`config.mk`:
```
export PLATFORM = ihp-sg13g2
export DESIGN_NAME = otter_hazard_ctrl
export DESIGN_NICKNAME = d
export VERILOG_FILES = /design/src/rtl/otter_hazard_ctrl.sv
export SDC_FILE = /design/constraint.sdc
export NUM_CORES = 1
export LEC_CHECK = 0
export ABC_AREA = 1
export BUFFER_PORTS_ARGS = -buffer_cell sg13g2_buf_4
export CAP_MARGIN = 25
export CORE_ASPECT_RATIO = 1.25
export CORE_MARGIN = 20
export CORE_UTILIZATION = 36
export CTS_CLUSTER_DIAMETER = 30
export DETAILED_ROUTE_END_ITERATION = 8
export HOLD_SLACK_MARGIN = 0.06
export PLACE_DENSITY_LB_ADDON = 0.08
export SLEW_MARGIN = 20
export SYNTH_ARGS = -nofsm -noshare
export SYNTH_HDL_FRONTEND = slang
export SYNTH_SLANG_ARGS = --single-unit
export TNS_END_PERCENT = 30
```
`constraint.sdc`:
```
create_clock -name CLK -period 1.4 [get_ports CLK]
set_input_delay 0.14 -clock CLK [delete_from_list [all_inputs] [get_ports CLK]]
set_output_delay 0.14 -clock CLK [all_outputs]
set_load 0.02 [all_outputs]
```
`src/rtl/otter_hazard_ctrl.sv`:
```
// OTTER hazard unit: FREEZE/flush/STALL control, shadow rd tracking, stall counter.
// Define OTTER_HAZARD_FWD_EN for EX/WB forwarding selects with load-use-only stalls.
module otter_hazard_ctrl #(
    parameter int STALL_CNT_W = 16
) (
    input  logic                   CLK,
    input  logic                   RESET_N,
    input  logic [4:0]             de_rs1_addr,
    input  logic [4:0]             de_rs2_addr,
    input  logic                   de_rs1_used,
    input  logic                   de_rs2_used,
    input  logic [4:0]             de_rd_addr,
    input  logic                   de_regWrite,
    input  logic                   de_memRead,
    input  logic                   ex_branch_taken,
    input  logic                   mem_busy,
    output logic                   pc_write,
    output logic                   if_de_write,
    output logic                   de_ex_write,
    output logic                   ex_mem_write,
    output logic                   mem_wb_write,
    output logic                   if_de_flush,
    output logic                   de_ex_flush,
    output logic [1:0]             fwd_a_sel,
    output logic [1:0]             fwd_b_sel,
    output logic [STALL_CNT_W-1:0] stall_cnt
);

    typedef enum logic [1:0] {RUN, STALL, FREEZE} mode_t;

    typedef struct packed {
        logic [4:0] rd;
        logic       wr;
        logic       ld;
    } shadow_t;

    // index 0 = EX, 1 = MEM, 2 = WB
    shadow_t sh [3];
    shadow_t de_ent;
    mode_t   mode;
    logic    hz1;
    logic    hz2;
    logic    hazard;

    assign de_ent = '{rd: de_rd_addr, wr: de_regWrite, ld: de_memRead};

`ifdef OTTER_HAZARD_FWD_EN
    assign hz1 = de_rs1_used && (de_rs1_addr != 5'd0)
              && sh[0].ld && (sh[0].rd == de_rs1_addr);
    assign hz2 = de_rs2_used && (de_rs2_addr != 5'd0)
              && sh[0].ld && (sh[0].rd == de_rs2_addr);
`else
    assign hz1 = de_rs1_used && (de_rs1_addr != 5'd0)
              && ((sh[0].wr && (sh[0].rd == de_rs1_addr))
               || (sh[1].wr && (sh[1].rd == de_rs1_addr)));
    assign hz2 = de_rs2_used && (de_rs2_addr != 5'd0)
              && ((sh[0].wr && (sh[0].rd == de_rs2_addr))
               || (sh[1].wr && (sh[1].rd == de_rs2_addr)));
`endif

    assign hazard = hz1 | hz2;

    // a taken branch outranks a hazard: the stalled instruction is discarded anyway
    always_comb begin
        mode = RUN;
        if (mem_busy)
            mode = FREEZE;
        else if (!ex_branch_taken && hazard)
            mode = STALL;
    end

    always_comb begin
        pc_write     = 1'b0;
        if_de_write  = 1'b0;
        de_ex_write  = 1'b0;
        ex_mem_write = 1'b0;
        mem_wb_write = 1'b0;
        if_de_flush  = 1'b0;
        de_ex_flush  = 1'b0;
        if (RESET_N) begin
            unique case (mode)
                RUN: begin
                    pc_write     = 1'b1;
                    if_de_write  = 1'b1;
                    de_ex_write  = 1'b1;
                    ex_mem_write = 1'b1;
                    mem_wb_write = 1'b1;
                    if_de_flush  = ex_branch_taken;
                    de_ex_flush  = ex_branch_taken;
                end
                STALL: begin
                    de_ex_write  = 1'b1;
                    ex_mem_write = 1'b1;
                    mem_wb_write = 1'b1;
                    de_ex_flush  = 1'b1;
                end
                FREEZE: ;
                default: ;
            endcase
        end
    end

    always_ff @(posedge CLK or negedge RESET_N) begin
        if (!RESET_N) begin
            for (int i = 0; i < 3; i++)
                sh[i] <= '0;
            stall_cnt <= '0;
        end else begin
            if (de_ex_write)
                sh[0] <= de_ex_flush ? shadow_t'('0) : de_ent;
            if (ex_mem_write)
                sh[1] <= sh[0];
            if (mem_wb_write)
                sh[2] <= sh[1];
            if (!pc_write && (stall_cnt != '1))
                stall_cnt <= stall_cnt + STALL_CNT_W'(1);
        end
    end

`ifdef OTTER_HAZARD_FWD_EN
    logic [1:0] fa_q;
    logic [1:0] fb_q;

    function automatic logic [1:0] src_sel(
        input logic [4:0] rs,
        input shadow_t    ex,
        input shadow_t    mem
    );
        if (rs == 5'd0)
            return 2'b00;
        if (ex.wr && (ex.rd == rs))
            return 2'b01;
        if (mem.wr && (mem.rd == rs))
            return 2'b10;
        return 2'b00;
    endfunction

    // a bubble entering EX carries no forwarding
    always_ff @(posedge CLK or negedge RESET_N) begin
        if (!RESET_N) begin
            fa_q <= 2'b00;
            fb_q <= 2'b00;
        end else if (de_ex_write) begin
            fa_q <= de_ex_flush ? 2'b00 : src_sel(de_rs1_addr, sh[0], sh[1]);
            fb_q <= de_ex_flush ? 2'b00 : src_sel(de_rs2_addr, sh[0], sh[1]);
        end
    end

    assign fwd_a_sel = fa_q;
    assign fwd_b_sel = fb_q;
`else
    assign fwd_a_sel = 2'b00;
    assign fwd_b_sel = 2'b00;
`endif

endmodule

```
==> flow_summary_export.csv, run 1 <==
group,metric,value,unit
status,status,"complete, but fails checks",
status,violations,"negative setup slack",
worst_setup_path,critPathMaxStageDelay,0.20,ns
worst_setup_path,r2r_slack,-0.09,ns
final_layout,drive_above_1_share,0.3205,
floorplanning,io_pins,50,
pwr,peakVddDrop,7270,uV
clock_network,cts_htree_levels,2,
placement,gp_congestion,0.4950,
floorplanning,start_util,0.3719,
sta,max_freq,0.6726,GHz
synthesis,synth_top_cell_by_area,"dfrbpq_1",
clock_network,clock_sinks,28,
sta,min_period,1.487,ns
clock_network,cts_buffers,5,
global_routing,antenna_found_initial,0,
global_routing,grt_first_pass_wirelength,10730,um
sta,tightest_slew,0.2394,ns
worst_setup_path,start_kind,"flip-flop",
floorplanning,row_count,27,
final_layout,antenna_cells,0,
worst_setup_path,critPathRequiredTime,1.48,ns
synthesis,ys_top_cells_by_area,"dfrbpq_1, nand2_2, nand3_1",
sta,timing.final.crit_share,1.062,
sta,finClkSkew,0.004898,ns
synthesis,ys_seq_area_frac,0.4303,
routing,drc,0,
worst_setup_path,crit_fanout,5,
run,max-cap-violations,0,
pwr,intPower,0.001686,W
final_layout,utilization,0.4940,
worst_setup_path,worstSetupPathType,"reg2reg",
placement,dp_hpwl,5580,um
final_layout,nFillCells,548,
floorplanning,core,8573,um^2
pwr,power.total,0.002217,W
global_routing,grt_max_degree,9,
synthesis,synth_area,3188,um^2
worst_setup_path,worstRegToRegCells,11,
synthesis,yosysUniqueCellTypes,24,
worst_setup_path,crit_path_end_kind,"flip-flop",
pwr,swShare,0.2392,
routing,vias,1585,
pwr,clkPwrFrac,0.151,
final_layout,area_growth,32.84,%
synthesis,synth_area_per_cell,13.92,um^2
clock_network,cts_root_buf,"buf_4",
routing,postRouteAntennaNets,0,
synthesis,yosysWarnings,1,
routing,drt_iter0_drc,57,
routing,avgViaCountPerCell,5.080,
sta,rsz0062_at_grt,"yes",
placement,portBuffers,44,
final_layout,nets,334,
routing,first_pass_iters,2,
final_layout,fin_area,4235,um^2
global_routing,grt_usage,0.05244,
pwr,combPwrFrac,0.263,
worst_setup_path,r2r_start,"stall_cnt[1]",
synthesis,synth_top_area_share,0.4303,
floorplanning,fp.dieArea,18030,um^2
worst_setup_path,slowest_stage,"dfrbpq_2",
sta,hold_viol,0,
routing,drt-wirelength-per-cell,21.31,um
clock_network,cts_tree,"done",
worst_setup_path,arrival,1.57,ns
placement,placed_area,4059,um^2
synthesis,ys_ff_latch,28,
worst_setup_path,cp_cell_sequence,"nand2_2 -> nor3_2 -> nand4_1 -> nor3_2 -> nand4_1 -> nor3_2 -> nand3_1 -> nand2_2 -> buf_4 -> nand2_1 -> nand2_1",
sta,final.setup.worst_slack,-0.08673,ns
global_routing,grt_pass1_vias,1709,
worst_setup_path,crit_top_cell,"nor3_2",
clock_network,clk_latency,0.20,ns
sta,setup_viol,15,
worst_hold_path,holdPathEnd,"sh[15]",
floorplanning,nWellTaps,0,
clock_network,clock_path_buffers,2,
global_routing,grt.overflow.total,0,
pwr,power_density,523.5,nW/um^2
routing,drt_wl_total,6648,um
worst_setup_path,r2r_end,"stall_cnt[3]",
pwr,seq_power_share,0.586,
floorplanning,die_w,124.2,um
sta,fin_tns_setup,-0.9970,ns
sta,slew_headroom,0.9045,
pwr,p_switching,0.0005303,W
synthesis,netlist_instances,229,
clock_network,clk_pin_slew,0.05,ns
sta,drv_fanout,0,
sta,slew_violations,0,
pwr,leakagePower,292.1,nW
clock_network,ctsHoldBuffers,0,
worst_hold_path,hold_depth,3,
worst_hold_path,hp-class,"in2reg",
worst_hold_path,hold_path.startpoint,"de_regWrite",
floorplanning,die_h,145.2,um
synthesized netlist by cell type (all sizes together):
| cell | number |
|---|---|
| tielo | 1 |
| nor2 | 17 |
| inv | 28 |
| o21ai | 17 |
| a221oi | 2 |
| xnor2 | 7 |
| nand2 | 51 |
| nand4 | 4 |
| dfrbpq | 28 |
| nand3b | 1 |
| a21oi | 7 |
| nor3 | 6 |
| buf | 14 |
| nor2b | 8 |
| and2 | 2 |
| a22oi | 2 |
| nand3 | 24 |
| nor4 | 2 |
| xor2 | 8 |
critical path: cells and delay by family, from the launching register on:
kind          cells  cell delay, ns
buf+inv           1            0.13
flops             1            0.20
simple gates     10            1.05
registers in the layout, indices dropped and copies added (netlist names):
| signal | flops |
|---|---|
| stall_cnt | 16 |
| sh | 12 |
layout make-up:
class / instances / area [um^2] / area share
Multi-Input combinational cell: 158 / 1553 / 0.3668
Sequential cell: 28 / 1383 / 0.3265
Timing Repair Buffer: 86 / 1018 / 0.2404
Inverter: 28 / 157.9 / 0.03728
Clock buffer: 8 / 94.35 / 0.02228
Tie cell: 4 / 29.03 / 0.006855
per-stage QoR:
step	cells	setup WS [ns]	hold slack, ns
final	312	-0.08673	0.1039
after global routing	312	-0.2877	0.09434
after CTS	310	-0.1459	0.09534
after detailed placement	301	-0.1653	0.2983
after global placement	301	-0.1360	0.2964
after floorplan	232	-0.2216	0.2370
metal layers:
metal / routed length [um] / global-route usage / share of wire
Metal5: 0 / 0 / 0
Metal4: 0 / 0 / 0
Metal3: 2447 / 0.07115 / 0.37
Metal2: 4201 / 0.1485 / 0.63
cell usage in the layout (no fill, tap or decap), drive strengths merged:
cell,Yosys,final
a21oi,7,7
a221oi,2,2
a22oi,2,2
and2,2,2
buf,14,94
dfrbpq,28,28
inv,28,28
nand2,51,51
nand3,24,24
nand3b,1,1
nand4,4,4
nor2,17,17
nor2b,8,8
nor3,6,6
nor4,2,2
o21ai,17,17
tielo,1,4
xnor2,7,7
xor2,8,8
how the worst max path moves through the flow:
| stage | start | endpoint | depth (start not counted) |
|---|---|---|---|
| global placement | stall_cnt[1] | stall_cnt[2] | 12 |
| floorplan | stall_cnt[0] | stall_cnt[10] | 12 |
| finish | stall_cnt[1] | stall_cnt[3] | 11 |
| global route | stall_cnt[1] | stall_cnt[6] | 11 |
| CTS | stall_cnt[1] | stall_cnt[7] | 11 |
| detailed placement | stall_cnt[1] | stall_cnt[7] | 11 |
cells by family (layout without fill, tap and decap cells):
| family | count (synthesis) | count (layout) | share of synthesized area |
|---|---|---|---|
| AND/OR/NAND/NOR | 115 | 115 | 0.3250 |
| XOR/XNOR | 15 | 15 | 0.06830 |
| other | 1 | 4 | 0.002277 |
| buffers and inverters | 42 | 122 | 0.08993 |
| AO/OA/AOI/OAI | 28 | 28 | 0.08421 |
| flip-flops | 28 | 28 | 0.4303 |
power groups by stage:
stage          combinational [W]  clock [W]  sequential (W)
6_report                0.000582   0.000336         0.00130
5_1_grt                 0.000655   0.000376         0.00130
4_1_cts                 0.000583   0.000346         0.00130
3_5_place_dp            0.000569          0         0.00131
3_3_place_gp            0.000566          0         0.00131
2_1_floorplan           0.000240          0         0.00137
timing repair:
| item | CTS | global route |
|---|---|---|
| cloned | 0 | 0 |
| endpoints found under the setup margin | 19 | 19 |
| setup buffers | 1 | 2 |
| resized for setup | 9 | 5 |
| pin swaps | 9 | 3 |
(Power assumes the default switching activity.)
==> inputs of run 2 (changes only) <==
--- a/config.mk
+++ b/config.mk
@@ -11,6 +11,7 @@
 export CORE_ASPECT_RATIO = 1.25
 export CORE_MARGIN = 20
 export CORE_UTILIZATION = 36
+export CTS_BUF_LIST = sg13g2_buf_8
 export CTS_CLUSTER_DIAMETER = 30
 export DETAILED_ROUTE_END_ITERATION = 8
 export HOLD_SLACK_MARGIN = 0.06
==> run 2 against run 1 <==
  * The flow still finishes with violations (negative setup slack)
  * Clock skew down 0.0026 ns
  * Register-to-register slack about the same
  * Core utilization up 0.21 points
  * Sequential power about the same
  * Worst setup slack worse by 0.0079 ns
  * Cell area up 0.43%
  * First-iteration DRC count up 19%
  * Final cell count unchanged
  * Sequential share of layout area down 0.22 points
  * Non-clock buffer count unchanged
  * Hold slack better by 0.056 ns
  * Highest routed layer is now Metal4
==> flow_summary_export.csv, run 2 (same netlist as run 1, synthesis figures left out) <==
group,metric,value,unit
status,status,"complete, but fails checks",
status,violations,"negative setup slack",
final_layout,final_cell_mix,"buf_4, buf_1, inv_1",
routing,drc,0,
sta,rsz0062_at_grt,"yes",
clock_network,clock_path_buffers,2,
worst_setup_path,crit_top_cell,"nor3_2",
clock_network,cts_tree,"done",
final_layout,regArea,1379,um^2
worst_setup_path,arrival,1.52,ns
global_routing,antenna_found_initial,0,
final_layout,utilization,0.4961,
floorplanning,row_count,27,
floorplanning,start_util,0.3719,
placement,preCtsSetupSlack,-0.1653,ns
sta,min_period,1.495,ns
routing,avgViaCountPerCell,5.160,
routing,drt_iter0_drc,68,
clock_network,clk_latency,0.15,ns
floorplanning,nWellTaps,0,
sta,final.setup.worst_slack,-0.09461,ns
worst_setup_path,crit_path_end_kind,"flip-flop",
final_layout,antenna_cells,0,
pwr,p_switching,0.0005475,W
worst_setup_path,slowest_stage,"dfrbpq_2",
floorplanning,fp.dieArea,18030,um^2
final_layout,area_growth,33.41,%
worst_setup_path,critPathRequiredTime,1.43,ns
clock_network,ctsHoldBuffers,0,
sta,setup_viol,15,
routing,vias,1610,
sta,timing.final.crit_share,1.068,
routing,first_pass_iters,4,
sta,slew_headroom,0.9046,
clock_network,clock_sinks,28,
floorplanning,die_w,124.2,um
final_layout,multiInputGateArea,1542,um^2
pwr,power_density,552.5,nW/um^2
final_layout,layout_commonest_cell,"buf_4",
worst_setup_path,worstSetupPathType,"reg2reg",
final_layout,fin_cells,312,
floorplanning,io_pins,50,
sta,hold_viol,0,
final_layout,nFillCells,547,
clock_network,cts_root_buf,"buf_8",
final_layout,drive_above_1_share,0.3045,
sta,slew_violations,0,
final_layout,top_regs,"stall_cnt: 16 flops, sh: 12 flops",
worst_setup_path,start_kind,"flip-flop",
routing,postRouteAntennaNets,0,
worst_setup_path,cp_cell_sequence,"nand2_2 -> nor3_2 -> nand4_1 -> nor3_2 -> nand4_1 -> nor3_2 -> nand3_1 -> nand2_2 -> buf_4 -> nand2_1 -> nand2_1",
pwr,power.total,0.002350,W
global_routing,grt_max_degree,9,
pwr,intPower,0.001802,W
pwr,leakagePower,291.7,nW
sta,finClkSkew,0.002306,ns
worst_hold_path,hp-class,"in2reg",
sta,drv_fanout,0,
final_layout,largest_reg_flops,16,
floorplanning,core,8573,um^2
pwr,peakVddDrop,5016,uV
clock_network,cts_buffers,5,
routing,drt-wirelength-per-cell,21.33,um
floorplanning,die_h,145.2,um
worst_setup_path,critPathMaxStageDelay,0.19,ns
placement,gp_congestion,0.4950,
worst_setup_path,crit_fanout,5,
pwr,combPwrFrac,0.246,
run,max-cap-violations,0,
global_routing,grt_usage,0.05310,
sta,hold_ws,0.1600,ns
global_routing,grt_first_pass_wirelength,10800,um
global_routing,grt.overflow.total,0,
sta,tightest_slew,0.2393,ns
global_routing,grt_pass1_vias,1718,
placement,dp_hpwl,5580,um
placement,portBuffers,44,
clock_network,clk_pin_slew,0.03,ns
final_layout,top_register,"stall_cnt",
routing,drt_wl_total,6654,um
final_layout,nets,334,
pwr,seq_power_share,0.554,
placement,place_inst,301,
pwr,clkPwrFrac,0.200,
sta,max_freq,0.6691,GHz
clock_network,cts_htree_levels,2,
pwr,swShare,0.2330,
==> run 2: changes by cell type in the layout (fill, tap and decap cells not counted), sizes merged <==
| cell | delta |
|---|---|
| inv | +3 |
| buf | -3 |
==> run 2: per-layer routing <==
layer   part of all wire  vias to the layer above  wire (um)  global-route usage
Metal1                 -                      925          -                   -
Metal5                 0                        -          0                   0
Metal4            0.0033                        0         22                   0
Metal2              0.62                      677       4151              0.1503
Metal3              0.37                        8       2480             0.07212
==> run 2: path summary, 6_finish.rpt <==
kind                              startpoint            to  slack (ns)  cells past startpoint
worst max-delay path            stall_cnt[1]  stall_cnt[3]       -0.09                     11
worst min-delay path             de_regWrite        sh[15]        0.16                      3
worst max register to register  stall_cnt[1]  stall_cnt[3]       -0.09                     11
worst min register to register  stall_cnt[8]  stall_cnt[8]        0.31                      2
max in group asynchronous            RESET_N        sh[20]        0.64                      3
min in group asynchronous            RESET_N  stall_cnt[8]        0.21                      1
==> run 2: power by group through the flow <==
| stage | logic (W) | clock network (W) | registers [W] |
|---|---|---|---|
| 3_3_place_gp | 0.000566 | 0 | 0.00131 |
| 6_report | 0.000578 | 0.000470 | 0.00130 |
| 4_1_cts | 0.000581 | 0.000487 | 0.00130 |
| 2_1_floorplan | 0.000240 | 0 | 0.00137 |
| 5_1_grt | 0.000653 | 0.000516 | 0.00131 |
| 3_5_place_dp | 0.000569 | 0 | 0.00131 |
==> run 2: timing repair <==
action / in CTS / in global routing
setup endpoints to repair: 19 / 22
cloned: 0 / 0
setup buffers: 1 / 2
resized for setup: 4 / 4
pin swaps: 7 / 3
==> run 2: worst max-delay path, delay by kind of cell (launching register included) <==
kind | cells | cell delay, ns
flops | 1 | 0.19
simple gates | 10 | 1.08
buf+inv | 1 | 0.12
==> run 2: per-stage QoR <==
| step | cell area (um^2) | setup TNS [ns] |
|---|---|---|
| 2_1_floorplan | 3217 | -2.888 |
| 3_3_place_gp | 4059 | -1.774 |
| 3_5_place_dp | 4059 | -2.218 |
| 4_1_cts | 4228 | -1.869 |
| 5_1_grt | 4253 | -4.326 |
| 6_report | 4253 | -1.232 |
==> run 2: cell type report <==
| class | count | share of cell area |
|---|---|---|
| inverter | 28 | 0.03669 |
| timing repair buffer | 86 | 0.2381 |
| clock inverter | 3 | 0.003840 |
| tie | 4 | 0.006826 |
| clock buffer | 5 | 0.02773 |
| sequential | 28 | 0.3242 |
| multi-input combinational | 158 | 0.3626 |
==> inputs of run 3 (changes only) <==
==> constraint.sdc (replaced) <==
create_clock -name CLK -period 1.3 [get_ports CLK]
set_input_delay 0.13 -clock CLK [delete_from_list [all_inputs] [get_ports CLK]]
set_output_delay 0.13 -clock CLK [all_outputs]
set_load 0.02 [all_outputs]
==> run 3 against run 2 <==
  * The flow still finishes with violations (negative setup slack)
  * Wire length up 4.8%
  * Die area unchanged
  * Clock power up 7.0%
  * Register-to-register slack worse by 0.02 ns
  * Critical path depth up 3
  * Non-clock buffer count up 20
  * Largest cell class unchanged
  * Total power up 11%
  * Sequential cell count unchanged
==> flow_summary_export.csv, run 3 (same netlist as run 1, synthesis figures left out) <==
group,metric,value,unit
status,status,"complete, but fails checks",
status,violations,"negative setup slack",
worst_setup_path,crit_top_cell,"nand2_1",
placement,dp_hpwl,5765,um
worst_setup_path,r2r_end,"stall_cnt[0]",
routing,drt_iter0_drc,86,
clock_network,cts_tree,"done",
sta,drv_fanout,0,
sta,setup_viol,18,
worst_setup_path,crit_path_end_kind,"flip-flop",
sta,slew_headroom,0.9048,
pwr,power_density,571.4,nW/um^2
worst_setup_path,critPathRequiredTime,1.33,ns
clock_network,clock_sinks,28,
global_routing,grt_first_pass_wirelength,11170,um
worst_setup_path,arrival,1.45,ns
floorplanning,start_util,0.3719,
sta,max_freq,0.7065,GHz
sta,hold_viol,0,
pwr,swShare,0.2336,
global_routing,grt_usage,0.05472,
routing,wl_metal4,62,um
worst_setup_path,worstSetupPathType,"reg2reg",
worst_hold_path,hold_path.startpoint,"de_rd_addr[1]",
final_layout,drive_above_1_share,0.3253,
worst_setup_path,critPathMaxStageDelay,0.19,ns
final_layout,final_cell_mix,"buf_1, buf_4, inv_1",
worst_setup_path,start_kind,"flip-flop",
worst_setup_path,crit_fanout,4,
worst_setup_path,cp_top_family,"simple AND/OR/NAND/NOR gates",
global_routing,grt_pass1_vias,1760,
clock_network,clk_latency,0.14,ns
sta,tightest_slew,0.2386,ns
final_layout,top_regs,"stall_cnt: 16 flops, sh: 12 flops",
worst_setup_path,worstRegToRegCells,14,
pwr,power.total,0.002597,W
worst_hold_path,hold_depth,3,
floorplanning,io_pins,50,
sta,rsz0062_at_grt,"yes",
final_layout,area_growth,42.57,%
routing,postRouteAntennaNets,0,
floorplanning,row_count,27,
floorplanning,core,8573,um^2
pwr,seq_power_share,0.541,
pwr,intPower,0.001990,W
global_routing,grt_max_degree,9,
sta,final.setup.worst_slack,-0.1155,ns
global_routing,grt.overflow.total,0,
final_layout,largest_reg_flops,16,
pwr,p_switching,0.0006067,W
routing,drc,0,
floorplanning,fp.dieArea,18030,um^2
worst_setup_path,slowest_stage,"dfrbpq_2",
sta,finClkSkew,0.001803,ns
pwr,peakVddDrop,7170,uV
worst_hold_path,holdPathEnd,"sh[17]",
final_layout,layout_commonest_cell,"buf_1",
routing,metal3_length,2404,um
pwr,combPwrFrac,0.265,
pwr,leakagePower,278.9,nW
worst_hold_path,hp-class,"in2reg",
clock_network,cts_root_buf,"buf_8",
floorplanning,nWellTaps,0,
final_layout,antenna_cells,0,
routing,avgViaCountPerCell,5.027,
clock_network,cts_htree_levels,2,
placement,gp_congestion,0.5025,
pwr,clkPwrFrac,0.194,
final_layout,top_register,"stall_cnt",
sta,slew_violations,0,
routing,drt_wl_total,6973,um
placement,portBuffers,44,
routing,vias,1669,
floorplanning,die_h,145.2,um
run,max-cap-violations,0,
routing,drt-metal2-wl,4506,um
sta,timing.final.crit_share,1.089,
final_layout,nets,354,
floorplanning,die_w,124.2,um
global_routing,antenna_found_initial,0,
clock_network,ctsHoldBuffers,0,
worst_setup_path,cp.buffers_inverters,5,
worst_setup_path,r2r_slack,-0.12,ns
clock_network,clock_path_buffers,2,
clock_network,clk_pin_slew,0.03,ns
worst_setup_path,cp_cell_sequence,"inv_1 -> buf_1 -> a221oi_1 -> nand3_1 -> nand2_1 -> nand2_1 -> nand3_1 -> nand2_2 -> buf_1 -> inv_2 -> nand2_2 -> buf_2 -> nand2_1 -> nand2_1",
routing,drt-wirelength-per-cell,21.00,um
worst_setup_path,r2r_start,"sh[16]",
clock_network,cts_buffers,5,
sta,min_period,1.416,ns
routing,first_pass_iters,4,
sta,hold_ws,0.1508,ns
==> run 3: cell count changes in the layout (fill, tap and decap cells not counted), moves of 3 or more <==
cell      before  now
buf_1         32   48
buf_16         0    3
dfrbpq_1      24   21
dfrbpq_2       4    7
==> run 3: how the worst max path moves through the flow <==
stage | cells after the start | startpoint | slack (ns) | end
after CTS | 11 | stall_cnt[1] | -0.14 | stall_cnt[3]
after detailed placement | 11 | stall_cnt[1] | -0.16 | stall_cnt[3]
after global routing | 11 | stall_cnt[1] | -0.27 | stall_cnt[3]
final | 14 | sh[16] | -0.12 | stall_cnt[0]
after global placement | 11 | stall_cnt[1] | -0.13 | stall_cnt[0]
after floorplan | 12 | stall_cnt[0] | -0.32 | stall_cnt[10]
==> run 3: final cells by class <==
type,instances,area [um^2]
clock buffers,5,117.9
clock inverters,3,16.33
fillers,524,4028
inverters,28,163.3
multi-input cells,158,1566
flip-flops and latches,28,1384
tie cells,4,29.03
repair buffers,106,1268
==> run 3: power groups by stage <==
stage / Combinational, W / Clock [W] / Sequential (W)
finish: 0.000688 / 0.000503 / 0.00141
floorplan: 0.000258 / 0 / 0.00147
detailed placement: 0.000643 / 0 / 0.00141
global route: 0.000757 / 0.000545 / 0.00142
CTS: 0.000684 / 0.000515 / 0.00140
global placement: 0.000637 / 0 / 0.00141
==> run 3: layer usage <==
layer	vias up	global-route usage	share of wire
Metal1	963	-	-
Metal4	0	0	0.0089
Metal2	696	0.1606	0.65
Metal5	-	0	0
Metal3	10	0.06998	0.34
==> run 3: stage by stage <==
step / instances / setup TNS [ns] / util / setup slack (ns) / area, um^2
floorplan: 232 / -4.470 / - / -0.3216 / 3217
global placement: 317 / -1.778 / 0.4876 / -0.1305 / 4180
finish: 332 / -1.635 / 0.5302 / -0.1155 / 4545
detailed placement: 317 / -2.184 / 0.4876 / -0.1617 / 4180
global route: 332 / -4.461 / 0.5302 / -0.2723 / 4545
CTS: 330 / -1.956 / 0.5230 / -0.1380 / 4483
==> run 3: worst min-delay path, cell delays in order <==
cell and delay (ns):
buf_4 0.06, nand3_1 0.04, o21ai_1 0.04
==> run 3: timing repair <==
| item | CTS | global route |
|---|---|---|
| setup buffers | 5 | 2 |
| pin swaps | 9 | 4 |
| gates resized for setup | 18 | 10 |
| endpoints found under the setup margin | 19 | 25 |
| hold endpoints to repair | 0 | 0 |
